===== config.mk =====
export PLATFORM = asap7
export DESIGN_NAME = rx_eth_dispatch
export DESIGN_NICKNAME = d
export VERILOG_FILES = /design/src/rtl/rx_eth_dispatch.sv
export SDC_FILE = /design/constraint.sdc
export NUM_CORES = 1
export LEC_CHECK = 0
export BUFFER_PORTS_ARGS = -buffer_cell BUFx2_ASAP7_75t_R
export CAP_MARGIN = 20
export CORE_ASPECT_RATIO = 1.75
export CORE_MARGIN = 1.5
export CORE_UTILIZATION = 58
export CORNER = TC
export DETAILED_ROUTE_END_ITERATION = 10
export PLACE_DENSITY = 0.82
export SYNTH_ARGS = -nofsm -noshare
export SYNTH_HDL_FRONTEND = slang
export SYNTH_SLANG_ARGS = --single-unit

===== constraint.sdc =====
# times in ps, capacitances in fF
create_clock -name RX_CLK -period 435 [get_ports RX_CLK]
set_clock_uncertainty 10 [all_clocks]
set_input_delay 0 -clock RX_CLK [delete_from_list [all_inputs] [get_ports RX_CLK]]
set_output_delay 0 -clock RX_CLK [all_outputs]
set_load 0.5 [all_outputs]

===== src/rtl/rx_eth_dispatch.sv =====
// ---------------------------------------------------------------------------
// rx_eth_dispatch
//
// Receive-side Ethernet frame sequencer placed between the MAC byte stream
// and the protocol parsers. It walks the L2 header, filters on destination
// address, steers payload bytes to the IPv4 or ARP parser, strips the FCS
// through a 4-byte delay line and pulses a per-frame parser clear.
//
// Ports
//   RX_CLK           in   receive clock, all logic on its rising edge
//   rst_n            in   asynchronous active-low reset
//   mac_addr         in   local station MAC address
//   rx_en            in   frame byte valid, high for the whole frame
//   rx_byte          in   frame byte, first byte = destination MAC MSB
//   rx_payload       out  forwarded payload byte
//   rx_payload_ipv4  out  rx_payload is an IPv4 payload byte
//   rx_payload_arp   out  rx_payload is an ARP payload byte
//   rx_parser_clr    out  one-cycle pulse, parser restart
//   rx_src_mac       out  source MAC of the current/last frame
//   rx_ethertype     out  EtherType of the current/last frame
//   rx_frame_end     out  one-cycle pulse, accepted frame completed
//   rx_frame_drop    out  one-cycle pulse, frame discarded
//   rx_frame_cnt     out  accepted frames, saturating
//   rx_drop_cnt      out  dropped frames, saturating
//   rx_dbg_state     out  current FSM state (debug observation)
//
// Handshake: rx_en/rx_byte is a valid-only stream with no backpressure; a
// byte is consumed on every rising edge where rx_en is high. The payload
// strobes are likewise valid-only: rx_payload is meaningful exactly in the
// cycles where one of rx_payload_ipv4 / rx_payload_arp is high.
// ---------------------------------------------------------------------------
module rx_eth_dispatch #(
   parameter int                 OCT         = 8,
   parameter logic [2*OCT-1:0]   ETH_IPV4    = 16'h0800,
   parameter logic [2*OCT-1:0]   ETH_ARP     = 16'h0806,
   parameter int                 MAX_PAYLOAD = 1500,
   parameter int                 CNT_W       = 16
) (
   input  logic                 RX_CLK,
   input  logic                 rst_n,
   input  logic [OCT*6-1:0]     mac_addr,
   input  logic                 rx_en,
   input  logic [OCT-1:0]       rx_byte,
   output logic [OCT-1:0]       rx_payload,
   output logic                 rx_payload_ipv4,
   output logic                 rx_payload_arp,
   output logic                 rx_parser_clr,
   output logic [OCT*6-1:0]     rx_src_mac,
   output logic [OCT*2-1:0]     rx_ethertype,
   output logic                 rx_frame_end,
   output logic                 rx_frame_drop,
   output logic [CNT_W-1:0]     rx_frame_cnt,
   output logic [CNT_W-1:0]     rx_drop_cnt,
   output logic [2:0]           rx_dbg_state
);

   localparam logic [2:0] S_IDLE = 3'd0;
   localparam logic [2:0] S_DST  = 3'd1;
   localparam logic [2:0] S_SRC  = 3'd2;
   localparam logic [2:0] S_TYPE = 3'd3;
   localparam logic [2:0] S_PAY  = 3'd4;
   localparam logic [2:0] S_DROP = 3'd5;

   // Forwarded-byte counter must be able to hold MAX_PAYLOAD.
   localparam int              PW      = $clog2(MAX_PAYLOAD + 1) + 1;
   localparam logic [PW-1:0]   MAX_FWD = PW'(MAX_PAYLOAD);
   localparam logic [OCT*6-1:0] BCAST  = {(OCT*6){1'b1}};

   logic [2:0]              r_state;
   logic [2:0]              r_hdr_cnt;   // bytes taken in the current header field
   logic [OCT*6-1:0]        r_dst;
   logic [3:0][OCT-1:0]     r_dly;       // FCS strip delay line, [3] is oldest
   logic [2:0]              r_fill;      // bytes held in the delay line (0..4)
   logic [PW-1:0]           r_fwd_cnt;   // payload bytes forwarded this frame
   logic                    r_is_arp;
   logic                    r_armed;     // rx_en has been seen low since reset

   logic [2:0]              w_next;
   logic                    w_drop_evt;
   logic                    w_end_evt;
   logic                    w_fwd;
   logic [OCT*6-1:0]        w_dst_full;
   logic [OCT*2-1:0]        w_type_full;

   assign w_dst_full   = {r_dst[OCT*5-1:0], rx_byte};
   assign w_type_full  = {rx_ethertype[OCT-1:0], rx_byte};
   assign rx_dbg_state = r_state;

   // Next state and frame events; all outputs are registered from these.
   always_comb begin
      w_next     = r_state;
      w_drop_evt = 1'b0;
      w_end_evt  = 1'b0;
      w_fwd      = 1'b0;
      case (r_state)
         S_IDLE: begin
            // After reset the stream may be mid-frame; only a byte that
            // follows an rx_en-low cycle can start a frame.
            if (rx_en && r_armed) w_next = S_DST;
         end
         S_DST: begin
            if (!rx_en) begin
               w_next     = S_IDLE;
               w_drop_evt = 1'b1;
            end else if (r_hdr_cnt == 3'd5) begin
               if (w_dst_full == mac_addr || w_dst_full == BCAST) begin
                  w_next = S_SRC;
               end else begin
                  w_next     = S_DROP;
                  w_drop_evt = 1'b1;
               end
            end
         end
         S_SRC: begin
            if (!rx_en) begin
               w_next     = S_IDLE;
               w_drop_evt = 1'b1;
            end else if (r_hdr_cnt == 3'd5) begin
               w_next = S_TYPE;
            end
         end
         S_TYPE: begin
            if (!rx_en) begin
               w_next     = S_IDLE;
               w_drop_evt = 1'b1;
            end else if (r_hdr_cnt == 3'd1) begin
               if (w_type_full == ETH_IPV4 || w_type_full == ETH_ARP) begin
                  w_next = S_PAY;
               end else begin
                  w_next     = S_DROP;
                  w_drop_evt = 1'b1;
               end
            end
         end
         S_PAY: begin
            if (!rx_en) begin
               // The four held bytes are the FCS and are simply abandoned.
               w_next = S_IDLE;
               if (r_fwd_cnt != '0) w_end_evt  = 1'b1;
               else                 w_drop_evt = 1'b1;
            end else if (r_fill == 3'd4) begin
               if (r_fwd_cnt == MAX_FWD) begin
                  // Oversize: the parser has seen a partial payload and is
                  // told to discard it through the drop pulse.
                  w_next     = S_DROP;
                  w_drop_evt = 1'b1;
               end else begin
                  w_fwd = 1'b1;
               end
            end
         end
         S_DROP: begin
            if (!rx_en) w_next = S_IDLE;
         end
         default: w_next = S_IDLE;
      endcase
   end

   always_ff @(posedge RX_CLK or negedge rst_n) begin
      if (!rst_n) begin
         r_state         <= S_IDLE;
         r_hdr_cnt       <= 3'd0;
         r_dst           <= '0;
         r_dly           <= '0;
         r_fill          <= 3'd0;
         r_fwd_cnt       <= '0;
         r_is_arp        <= 1'b0;
         r_armed         <= 1'b0;
         rx_payload      <= '0;
         rx_payload_ipv4 <= 1'b0;
         rx_payload_arp  <= 1'b0;
         rx_parser_clr   <= 1'b0;
         rx_src_mac      <= '0;
         rx_ethertype    <= '0;
         rx_frame_end    <= 1'b0;
         rx_frame_drop   <= 1'b0;
         rx_frame_cnt    <= '0;
         rx_drop_cnt     <= '0;
      end else begin
         r_state         <= w_next;
         rx_parser_clr   <= (r_state == S_IDLE) && (w_next == S_DST);
         rx_frame_end    <= w_end_evt;
         rx_frame_drop   <= w_drop_evt;
         rx_payload_ipv4 <= w_fwd && !r_is_arp;
         rx_payload_arp  <= w_fwd &&  r_is_arp;
         if (w_fwd) rx_payload <= r_dly[3];

         if (!rx_en) r_armed <= 1'b1;

         if (w_end_evt && rx_frame_cnt != {CNT_W{1'b1}})
            rx_frame_cnt <= rx_frame_cnt + CNT_W'(1);
         if (w_drop_evt && rx_drop_cnt != {CNT_W{1'b1}})
            rx_drop_cnt <= rx_drop_cnt + CNT_W'(1);

         case (r_state)
            S_IDLE: begin
               if (w_next == S_DST) begin
                  r_dst     <= w_dst_full;
                  r_hdr_cnt <= 3'd1;
                  r_fill    <= 3'd0;
                  r_fwd_cnt <= '0;
               end
            end
            S_DST: begin
               if (rx_en) begin
                  r_dst     <= w_dst_full;
                  r_hdr_cnt <= (w_next != r_state) ? 3'd0 : r_hdr_cnt + 3'd1;
               end
            end
            S_SRC: begin
               if (rx_en) begin
                  rx_src_mac <= {rx_src_mac[OCT*5-1:0], rx_byte};
                  r_hdr_cnt  <= (w_next != r_state) ? 3'd0 : r_hdr_cnt + 3'd1;
               end
            end
            S_TYPE: begin
               if (rx_en) begin
                  rx_ethertype <= w_type_full;
                  r_is_arp     <= (w_type_full == ETH_ARP);
                  r_hdr_cnt    <= (w_next != r_state) ? 3'd0 : r_hdr_cnt + 3'd1;
               end
            end
            S_PAY: begin
               if (rx_en && w_next == S_PAY) begin
                  r_dly <= {r_dly[2:0], rx_byte};
                  if (r_fill != 3'd4) r_fill    <= r_fill + 3'd1;
                  if (w_fwd)          r_fwd_cnt <= r_fwd_cnt + PW'(1);
               end
            end
            default: ;
         endcase
      end
   end

endmodule


==> results of run 1 <==
## layout make-up
| cell class | count | area (sq um) |
|---|---|---|
| clock buffer | 39 | 5.72 |
| fill | 1287 | 66.3 |
| inverter | 139 | 6.08 |
| multi-input combinational | 582 | 61.8 |
| sequential | 204 | 77.3 |
| tap | 154 | 4.49 |
| tie | 204 | 8.92 |
| timing repair buffer | 257 | 19.7 |
## per-stage QoR
| step | instances | hold slack [ps] | setup WS, ps |
|---|---|---|---|
| global placement | 1488 | 15.6 | 28.9 |
| global route | 1579 | 0.317 | 3.11 |
| floorplan | 1171 | -31.2 | 24.2 |
| detailed placement | 1488 | 17.2 | 23.4 |
| finish | 1579 | -1.77 | 11.8 |
| CTS | 1579 | 1.68 | 16.3 |
## layout by cell type, fill, tap and decap left out, types with 3 or more instances in the layout
master	count
AO21x1	66
BUFx10	3
XOR2x2	9
NAND2x1	63
BUFx4	3
OR3x1	23
BUFx3	31
AND2x2	79
OR4x2	4
BUFx8	27
AND4x1	7
OAI21x1	17
OA21x2	65
XNOR2x2	54
AOI21x1	60
TIEHIx1	204
AO31x2	3
OR2x2	11
BUFx2	229
OR4x1	34
XNOR2x1	6
DFFASRHQNx1	204
AND3x1	23
NOR2x1	30
INVx1	139
OR5x1	8
## worst max-delay path: stages, from the launching register on
cell and delay (ps):
DFFASRHQNx1 76, OR4x1 43, OR5x1 47, OR5x1 46
OA33x2 48, AO31x2 31, NAND2x2 38, OR5x2 39
XNOR2x2 34
## layer usage
metal / global-route usage [%] / vias to the layer above / routed length [um]
M2: 22.2 / 5776 / 1030
M4: 3.41 / 115 / 384
M5: 3.68 / 0 / 163
M3: 23.8 / 754 / 1730
M1: - / 3814 / -
M6: 0 / 0 / 0
M7: 0 / - / 0
## state kept, by name, indices dropped and copies added (netlist names), 3 cells and up
register      cells
r_dly            32
r_dst            40
r_fill            3
r_fwd_cnt        12
r_hdr_cnt         3
rx_dbg_state      3
rx_drop_cnt      16
rx_ethertype     16
rx_frame_cnt     16
rx_payload        8
rx_src_mac       48
## worst max-delay path by stage
stage | start | endpoint | cells past startpoint
after floorplan | rx_drop_cnt[1] | rx_drop_cnt[5] | 9
after global placement | r_dst[28] | rx_drop_cnt[13] | 8
after detailed placement | r_dst[28] | rx_drop_cnt[2] | 8
after CTS | r_dst[28] | rx_drop_cnt[13] | 8
after global routing | r_dst[28] | rx_drop_cnt[13] | 8
final | r_dst[28] | rx_drop_cnt[13] | 8
## power groups by stage
stage	Sequential [mW]	Clock [mW]	Combinational (mW)
2_1_floorplan	0.548	0	0.210
3_3_place_gp	0.549	0	0.293
3_5_place_dp	0.550	0	0.298
4_1_cts	0.541	0.433	0.313
5_1_grt	0.545	0.451	0.328
6_report	0.541	0.429	0.315
## cells by family after synthesis
kind of cell / Yosys count
AND/OR/NAND/NOR: 293
XOR/XNOR: 69
flip-flops: 204
buffers and inverters: 181
AO/OA/AOI/OAI: 220
other: 1
==> results.yml, run 1 <==
power:
  p_int_mw: 0.895
  p_total_mw: 1.29
  swShare_pct: 30.4
  p_leak_nw: 145
  p_comb_share_pct: 24.5
  p_sw_mw: 0.391
  seqPwrFrac_pct: 42.1
  powerDensity_nw_per_um2: 6990
  ir_drop_uv: 2800
  p_clk_share_pct: 33.4
clock_tree:
  postCtsSetupRepairBufs: 0
  cts_made_buffers: 22
  clockRootBuffer: "BUFx4"
  postCtsHoldBufs: 52
  clk_pin_slew_ps: 17
  worstSkewPairLatency_ps: 97
  htree_levels: 1
  clockBufferDepth: 3
  cts_tree: "built"
  clock_sinks: 204
detailed_routing:
  via_count: 10500
  postRouteAntennaNets: 0
  first_pass_iters: 4
  routed_via_density: 6.62
  wl_mm: 3.30
  drc: 0
  wire_per_inst_um: 2.09
  drtIter0Drc: 222
synthesis:
  yosys_warnings: 1
  synth_top_area_cell: "DFFASRHQNx1"
  synth_fa_ha_area_share_pct: 0
  yosys.area_share.simple_pct: 18.4
  ys_ff_latch: 204
  synth_area_per_cell_sq_um: 0.153
  netlist_area_sq_um: 149
  synth_common_cells: "DFFASRHQNx1 (204), INVx1 (139), AND2x2 (79)"
  ys_types: 39
  synthFlopType: "DFFASRHQNx1"
  yosysMostFrequentCell: "DFFASRHQNx1"
  synth-xor-area-share_pct: 7.51
  synth_area_leaders: "DFFASRHQNx1 (52%), XNOR2x2 (5.8%), AOI21x1 (4.7%), AND2x2 (4.7%), OA21x2 (4.5%)"
  synth_compound_area_share_pct: 15.7
  synth-async-reset-ratio_pct: 100
  synth_comb_area_leader: "simple AND/OR/NAND/NOR gates"
  netlist_instances: 968
  synth_top_area_share_pct: 52.1
  seq_area_frac_synth_pct: 52.1
placed_design:
  portBuffers: 170
  place_congestion: 0.574
  hpwlAfterDp_mm: 2.38
  dpl_cell_area_sq_um: 174
critical_path:
  cp-end-kind: "flip-flop"
  critPathRequiredTime_ps: 512
  critical_path_class: "flip-flop to flip-flop"
  worstPathArrival_ps: 500
  regToRegSetupSlack_ps: 12
  critPathLaunchType: "flip-flop"
  reg2reg_to: "rx_drop_cnt[13]"
  reg2reg_from: "r_dst[28]"
  worst-path-max-fanout: 14
  r2r_cells: 8
sta:
  finalCriticalPeriod_ps: 423
  fin_crit_sh_pct: 97.3
  slew_viol_final: 0
  max_slew_margin_pct: 32.1
  setup_viol: 0
  grt_setup_unrepaired: "no"
  tightestPinTransition_ps: 217
  clock.fmax_ghz: 2.36
  finalSetupTns_ps: 0
  holdWs_ps: -1.77
  hold_viol: 6
die:
  row_count: 77
  fp.dieArea_sq_um: 365
  io-pin-count: 171
  die_x_um: 15.1
  coreArea_sq_um: 250
  fp.dieH_um: 24.2
  initial_core_util_pct: 59.3
grt:
  grt_pass1_wl_mm: 5.17
  grt_max_degree: 104
  overflow: 0
  gr-usage-all-layers_pct: 10.9
  grt_pass1_vias: 9710
final_layout:
  final_layout_size_suffix_gt1_share_pct: 37.5
  final_nets: 1469
  area_growth_pct: 23.9
  n_antenna_cell: 0
  fin_util_pct: 73.5
  fin_area_sq_um: 184
hold_path:
  min_path_type: "input pin to asynchronous set/reset pin"
run:
  maxCapViolCount: 0
outcome:
  outcome: "finished with violations"
  violations: "hold timing"
Note: power is estimated with default switching activity, not from simulation.
==> inputs of run 2 (changes only) <==
Settings changed: REMOVE_ABC_BUFFERS set to 1.
==> run 2 against run 1 <==
The flow still finishes with violations (hold timing). Hold slack got worse by 1.6 ps. Die area did not move. Maximum frequency fell by 1.3%. Sequential power fell by 0.9%. Sequential share of layout area fell by 0.13 points. First-iteration DRC count rose by 56%. Critical endpoint unchanged.
==> results.yml, run 2 (synthesis results as in run 1) <==
outcome:
  outcome: "finished with violations"
  violations: "hold timing"
critical_path:
  critPathLaunchType: "flip-flop"
  cp-end-kind: "flip-flop"
  reg2reg_to: "rx_drop_cnt[13]"
  critPathRequiredTime_ps: 511
  worstPathArrival_ps: 505
  worst-path-max-fanout: 14
  reg2reg_from: "r_dst[31]"
  regToRegSetupSlack_ps: 6
  critical_path_class: "flip-flop to flip-flop"
  r2r_cells: 10
die:
  initial_core_util_pct: 59.3
  coreArea_sq_um: 250
  fp.dieH_um: 24.2
  io-pin-count: 171
  row_count: 77
  fp.dieArea_sq_um: 365
  die_x_um: 15.1
grt:
  grt_pass1_wl_mm: 5.18
  grt_max_degree: 98
  overflow: 0
  gr-usage-all-layers_pct: 10.8
  grt_pass1_vias: 9880
clock_tree:
  ctsResizeCount: 0
  clockBufferDepth: 3
  postCtsSetupRepairBufs: 0
  htree_levels: 1
  cts_tree: "built"
  clockRootBuffer: "BUFx4"
  cts_made_buffers: 23
  worstSkewPairLatency_ps: 97
  clk_pin_slew_ps: 17
  clock_sinks: 204
detailed_routing:
  postRouteAntennaNets: 0
  drc: 0
  first_pass_iters: 4
  drtIter0Drc: 346
  wire_per_inst_um: 2.06
  via_count: 10400
  wl_mm: 3.28
  routed_via_density: 6.57
sta:
  finalCriticalPeriod_ps: 429
  holdWs_ps: -3.36
  hold_viol: 2
  grt_setup_unrepaired: "no"
  setup_viol: 0
  clock.fmax_ghz: 2.33
  setup_ws_ps: 6.44
  tightestPinTransition_ps: 284
  slew_viol_final: 0
  fin_crit_sh_pct: 98.5
  max_slew_margin_pct: 11.3
final_layout:
  layout_commonest_cell: "BUFx2"
  regMostFlops: "rx_src_mac"
  n_antenna_cell: 0
  largest_reg_flops: 48
  layout_common_cells: "BUFx2 (231), DFFASRHQNx1 (204), TIEHIx1 (204)"
  reg.largest.list: "rx_src_mac (48), r_dst (40), r_dly (32)"
  layout.cells.non_filler: 1588
  final_layout_size_suffix_gt1_share_pct: 37.9
  fin_area_sq_um: 185
  fin_util_pct: 73.7
  final_nets: 1482
  area_growth_pct: 24.3
hold_path:
  min_path_type: "input pin to asynchronous set/reset pin"
power:
  powerDensity_nw_per_um2: 6800
  p_leak_nw: 145
  ir_drop_uv: 2540
  p_total_mw: 1.26
run:
  maxCapViolCount: 0
placed_design:
  portBuffers: 170
  dpl_cell_area_sq_um: 175
  dp_slack_ps: 24.4
  dp_cells: 1497
  place_congestion: 0.579
  hpwlAfterDp_mm: 2.37
run 2: metrics by stage:
stage / hold WS, ps / TNS (ps)
after global routing: 2.15 / 0
after global placement: -1.25 / 0
after CTS: 1.98 / 0
after detailed placement: -1.42 / 0
after floorplan: -31.2 / -6921
final: -3.36 / 0
run 2: what timing repair did:
action                                 CTS  global route
hold buffers                            55             0
endpoints found under the hold margin  276             0
setup endpoints to repair                0             1
run 2: where the power goes:
part	internal [mW]	switching, mW
Sequential	0.481	0.0548
Clock	0.209	0.187
Combinational	0.176	0.148
run 2: worst max path at each step:
stage	endpoint	startpoint	slack, ps	depth (start not counted)
floorplan	r_hdr_cnt[2]	rx_dbg_state[2]	-190	6
global placement	rx_drop_cnt[2]	r_dst[14]	27	8
detailed placement	rx_drop_cnt[5]	r_dst[14]	24	8
CTS	rx_drop_cnt[13]	r_dst[31]	9	10
global route	rx_drop_cnt[13]	r_dst[31]	0.9	10
finish	rx_drop_cnt[13]	r_dst[31]	6	10
run 2: area by class of cell:
type | count | area (sq um)
fill | 1242 | 65.7
tie | 204 | 8.92
clock buffer | 33 | 4.84
clock inverter | 3 | 0.467
tap | 154 | 4.49
sequential | 204 | 77.3
multi-input combinational | 582 | 61.8
inverter | 139 | 6.08
timing repair buffer | 269 | 20.7
run 2: critical path, stage by stage, from the launching register on:
cell         delay [ps]
DFFASRHQNx1          61
BUFx3                25
XNOR2x2              35
OR4x1                40
OR4x1                36
BUFx2                20
OA33x2               46
AO31x2               33
NAND2x2              36
OR5x2                39
XNOR2x2              34
run 2: layer usage:
| metal | track usage (%) | part of all wire (%) | vias up | wire (um) |
|---|---|---|---|---|
| M7 | 0 | 0 | - | 0 |
| M6 | 0 | 0 | 0 | 0 |
| M5 | 2.73 | 3.8 | 0 | 125 |
| M4 | 2.77 | 11 | 108 | 355 |
| M3 | 24.8 | 54 | 743 | 1780 |
| M2 | 22.1 | 31 | 5742 | 1020 |
| M1 | - | - | 3834 | - |
==> inputs of run 3 (changes only) <==
Settings changed: PLACE_DENSITY 0.82 to 0.88, SETUP_SLACK_MARGIN set to 20.0.
==> run 3 against run 2 <==
The run now ends clean. Final area grew 0.43%. Flip-flop and latch count is the same. Combinational power up 2%. Routed wire length is 3.3% higher. Non-clock buffer count up 6. Setup slack improved by 14 ps. First-iteration DRC count decreased by 5.2%. Clock-buffer cell count up 4. Critical path type unchanged. Critical endpoint is now rx_drop_cnt[10].
==> results.yml, run 3 (synthesis results as in run 1) <==
die:
  die_x_um: 15.1
  io-pin-count: 171
  fp.dieArea_sq_um: 365
  initial_core_util_pct: 59.3
  coreArea_sq_um: 250
  fp.dieH_um: 24.2
  row_count: 77
critical_path:
  cpPeakStageDelay_ps: 69
  worstPathCellList: "OR4x1, OR5x1, OR5x1, OA33x2, AO31x2, NAND2x2, BUFx3, NOR2x2, XNOR2x1"
  critPathRequiredTime_ps: 496
  crit_top_cell: "OR5x1"
  critical_path_class: "flip-flop to flip-flop"
  critPathLaunchType: "flip-flop"
  worstPathArrival_ps: 476
  critPathBufInv: 1
  cpMaxStageDelayCell: "DFFASRHQNx1"
  cp_top_family: "simple AND/OR/NAND/NOR gates"
  worst-path-max-fanout: 7
  cp-end-kind: "flip-flop"
detailed_routing:
  wl_mm: 3.38
  postRouteAntennaNets: 0
  drtIter0Drc: 328
  first_pass_iters: 4
  via_count: 10700
  wire_per_inst_um: 2.12
  drc: 0
  routed_via_density: 6.70
sta:
  clock.fmax_ghz: 2.41
  fin_crit_sh_pct: 95.4
  setup_viol: 0
  finalSetupTns_ps: 0
  slew_viol_final: 0
  tightestPinTransition_ps: 278
  setup_ws_ps: 20.1
  holdWs_ps: 6.39
  hold_viol: 0
  finalCriticalPeriod_ps: 415
  max_slew_margin_pct: 13.0
  grt_setup_unrepaired: "yes"
clock_tree:
  cts_made_buffers: 22
  cts_tree: "built"
  clockRootBuffer: "BUFx4"
  clock_sinks: 204
  htree_levels: 1
  clk_pin_slew_ps: 17
  worstSkewPairLatency_ps: 96
  clockBufferDepth: 3
run:
  maxCapViolCount: 0
grt:
  gr-usage-all-layers_pct: 11.1
  grt_pass1_vias: 10100
  grt_pass1_wl_mm: 5.28
  grt_max_degree: 98
  overflow: 0
final_layout:
  largest_reg_flops: 48
  layout.cells.non_filler: 1597
  fin_util_pct: 74.1
  reg.largest.list: "rx_src_mac (48), r_dst (40), r_dly (32)"
  regArea_sq_um: 77.3
  multi_input_area_sq_um: 61.9
  fillerInstances: 1139
  n_antenna_cell: 0
  layout_commonest_cell: "BUFx2"
  area_growth_pct: 24.8
  final_nets: 1488
  regMostFlops: "rx_src_mac"
  final_layout_size_suffix_gt1_share_pct: 38.3
  layout_common_cells: "BUFx2 (231), DFFASRHQNx1 (204), TIEHIx1 (204)"
  fin_area_sq_um: 185
outcome:
  outcome: "completed"
power:
  powerDensity_nw_per_um2: 6960
  p_total_mw: 1.29
  p_leak_nw: 147
  ir_drop_uv: 2490
placed_design:
  place_congestion: 0.605
  portBuffers: 170
  hpwlAfterDp_mm: 2.38
  dpl_cell_area_sq_um: 175
  dp_slack_ps: 13.4
  dp_cells: 1493
hold_path:
  min_path_type: "input pin to flip-flop"
## run 3: changes by cell type in the layout (fill, tap and decap cells not counted)
cell	change
BUFx3	+9
NAND2x2	+1
CKINVDCx5p33	-1
BUFx8	+4
BUFx6f	-3
INVx3	-1
## run 3: repair_timing
item | CTS | global route
setup endpoints to repair | 11 | 14
setup buffers | 2 | 8
pin swaps | 1 | 1
endpoints found under the hold margin | 182 | 10
hold buffers | 54 | 1
gates cloned | 0 | 1
## run 3: power breakdown
part           switching (mW)  total [mW]  internal, mW
Sequential             0.0601       0.541         0.481
Clock                   0.187       0.419         0.232
Combinational           0.151       0.331         0.179
Total                   0.399        1.29         0.892
## run 3: final timing paths
check,from,end,slack (ps),cells past startpoint
hold / removal,rx_byte[0],r_dly[0],6,6
setup reg to reg,r_dst[30],rx_drop_cnt[10],20,9
setup / recovery,r_dst[30],rx_drop_cnt[10],20,9
hold reg to reg,r_dly[8],r_dly[8],47,1
max in group asynchronous,rst_n,rx_src_mac[44],302,7
min in group asynchronous,rst_n,r_dly[28],10,7
## run 3: routing by layer
metal / track usage (%) / vias to the layer above / wire [um]
M1: - / 3852 / -
M5: 4.41 / 2 / 201
M4: 3.78 / 166 / 422
M3: 24.7 / 887 / 1810
M6: 0 / 0 / 0
M2: 21.2 / 5796 / 951
M7: 0 / - / 0
## run 3: final cells by class
class | instances | area share, %
Clock buffer | 37 | 2.93
Clock inverter | 1 | 0.0393
Inverter | 139 | 3.28
Multi-Input combinational cell | 583 | 33.4
Sequential cell | 204 | 41.7
Tap cell | 154 | 2.42
Tie cell | 204 | 4.81
Timing Repair Buffer | 275 | 11.4
## run 3: worst min-delay path: cells and delay by family
kind	cells	cell delay (ps)
buffers and inverters	5	100
AO/OA/AOI/OAI	1	25
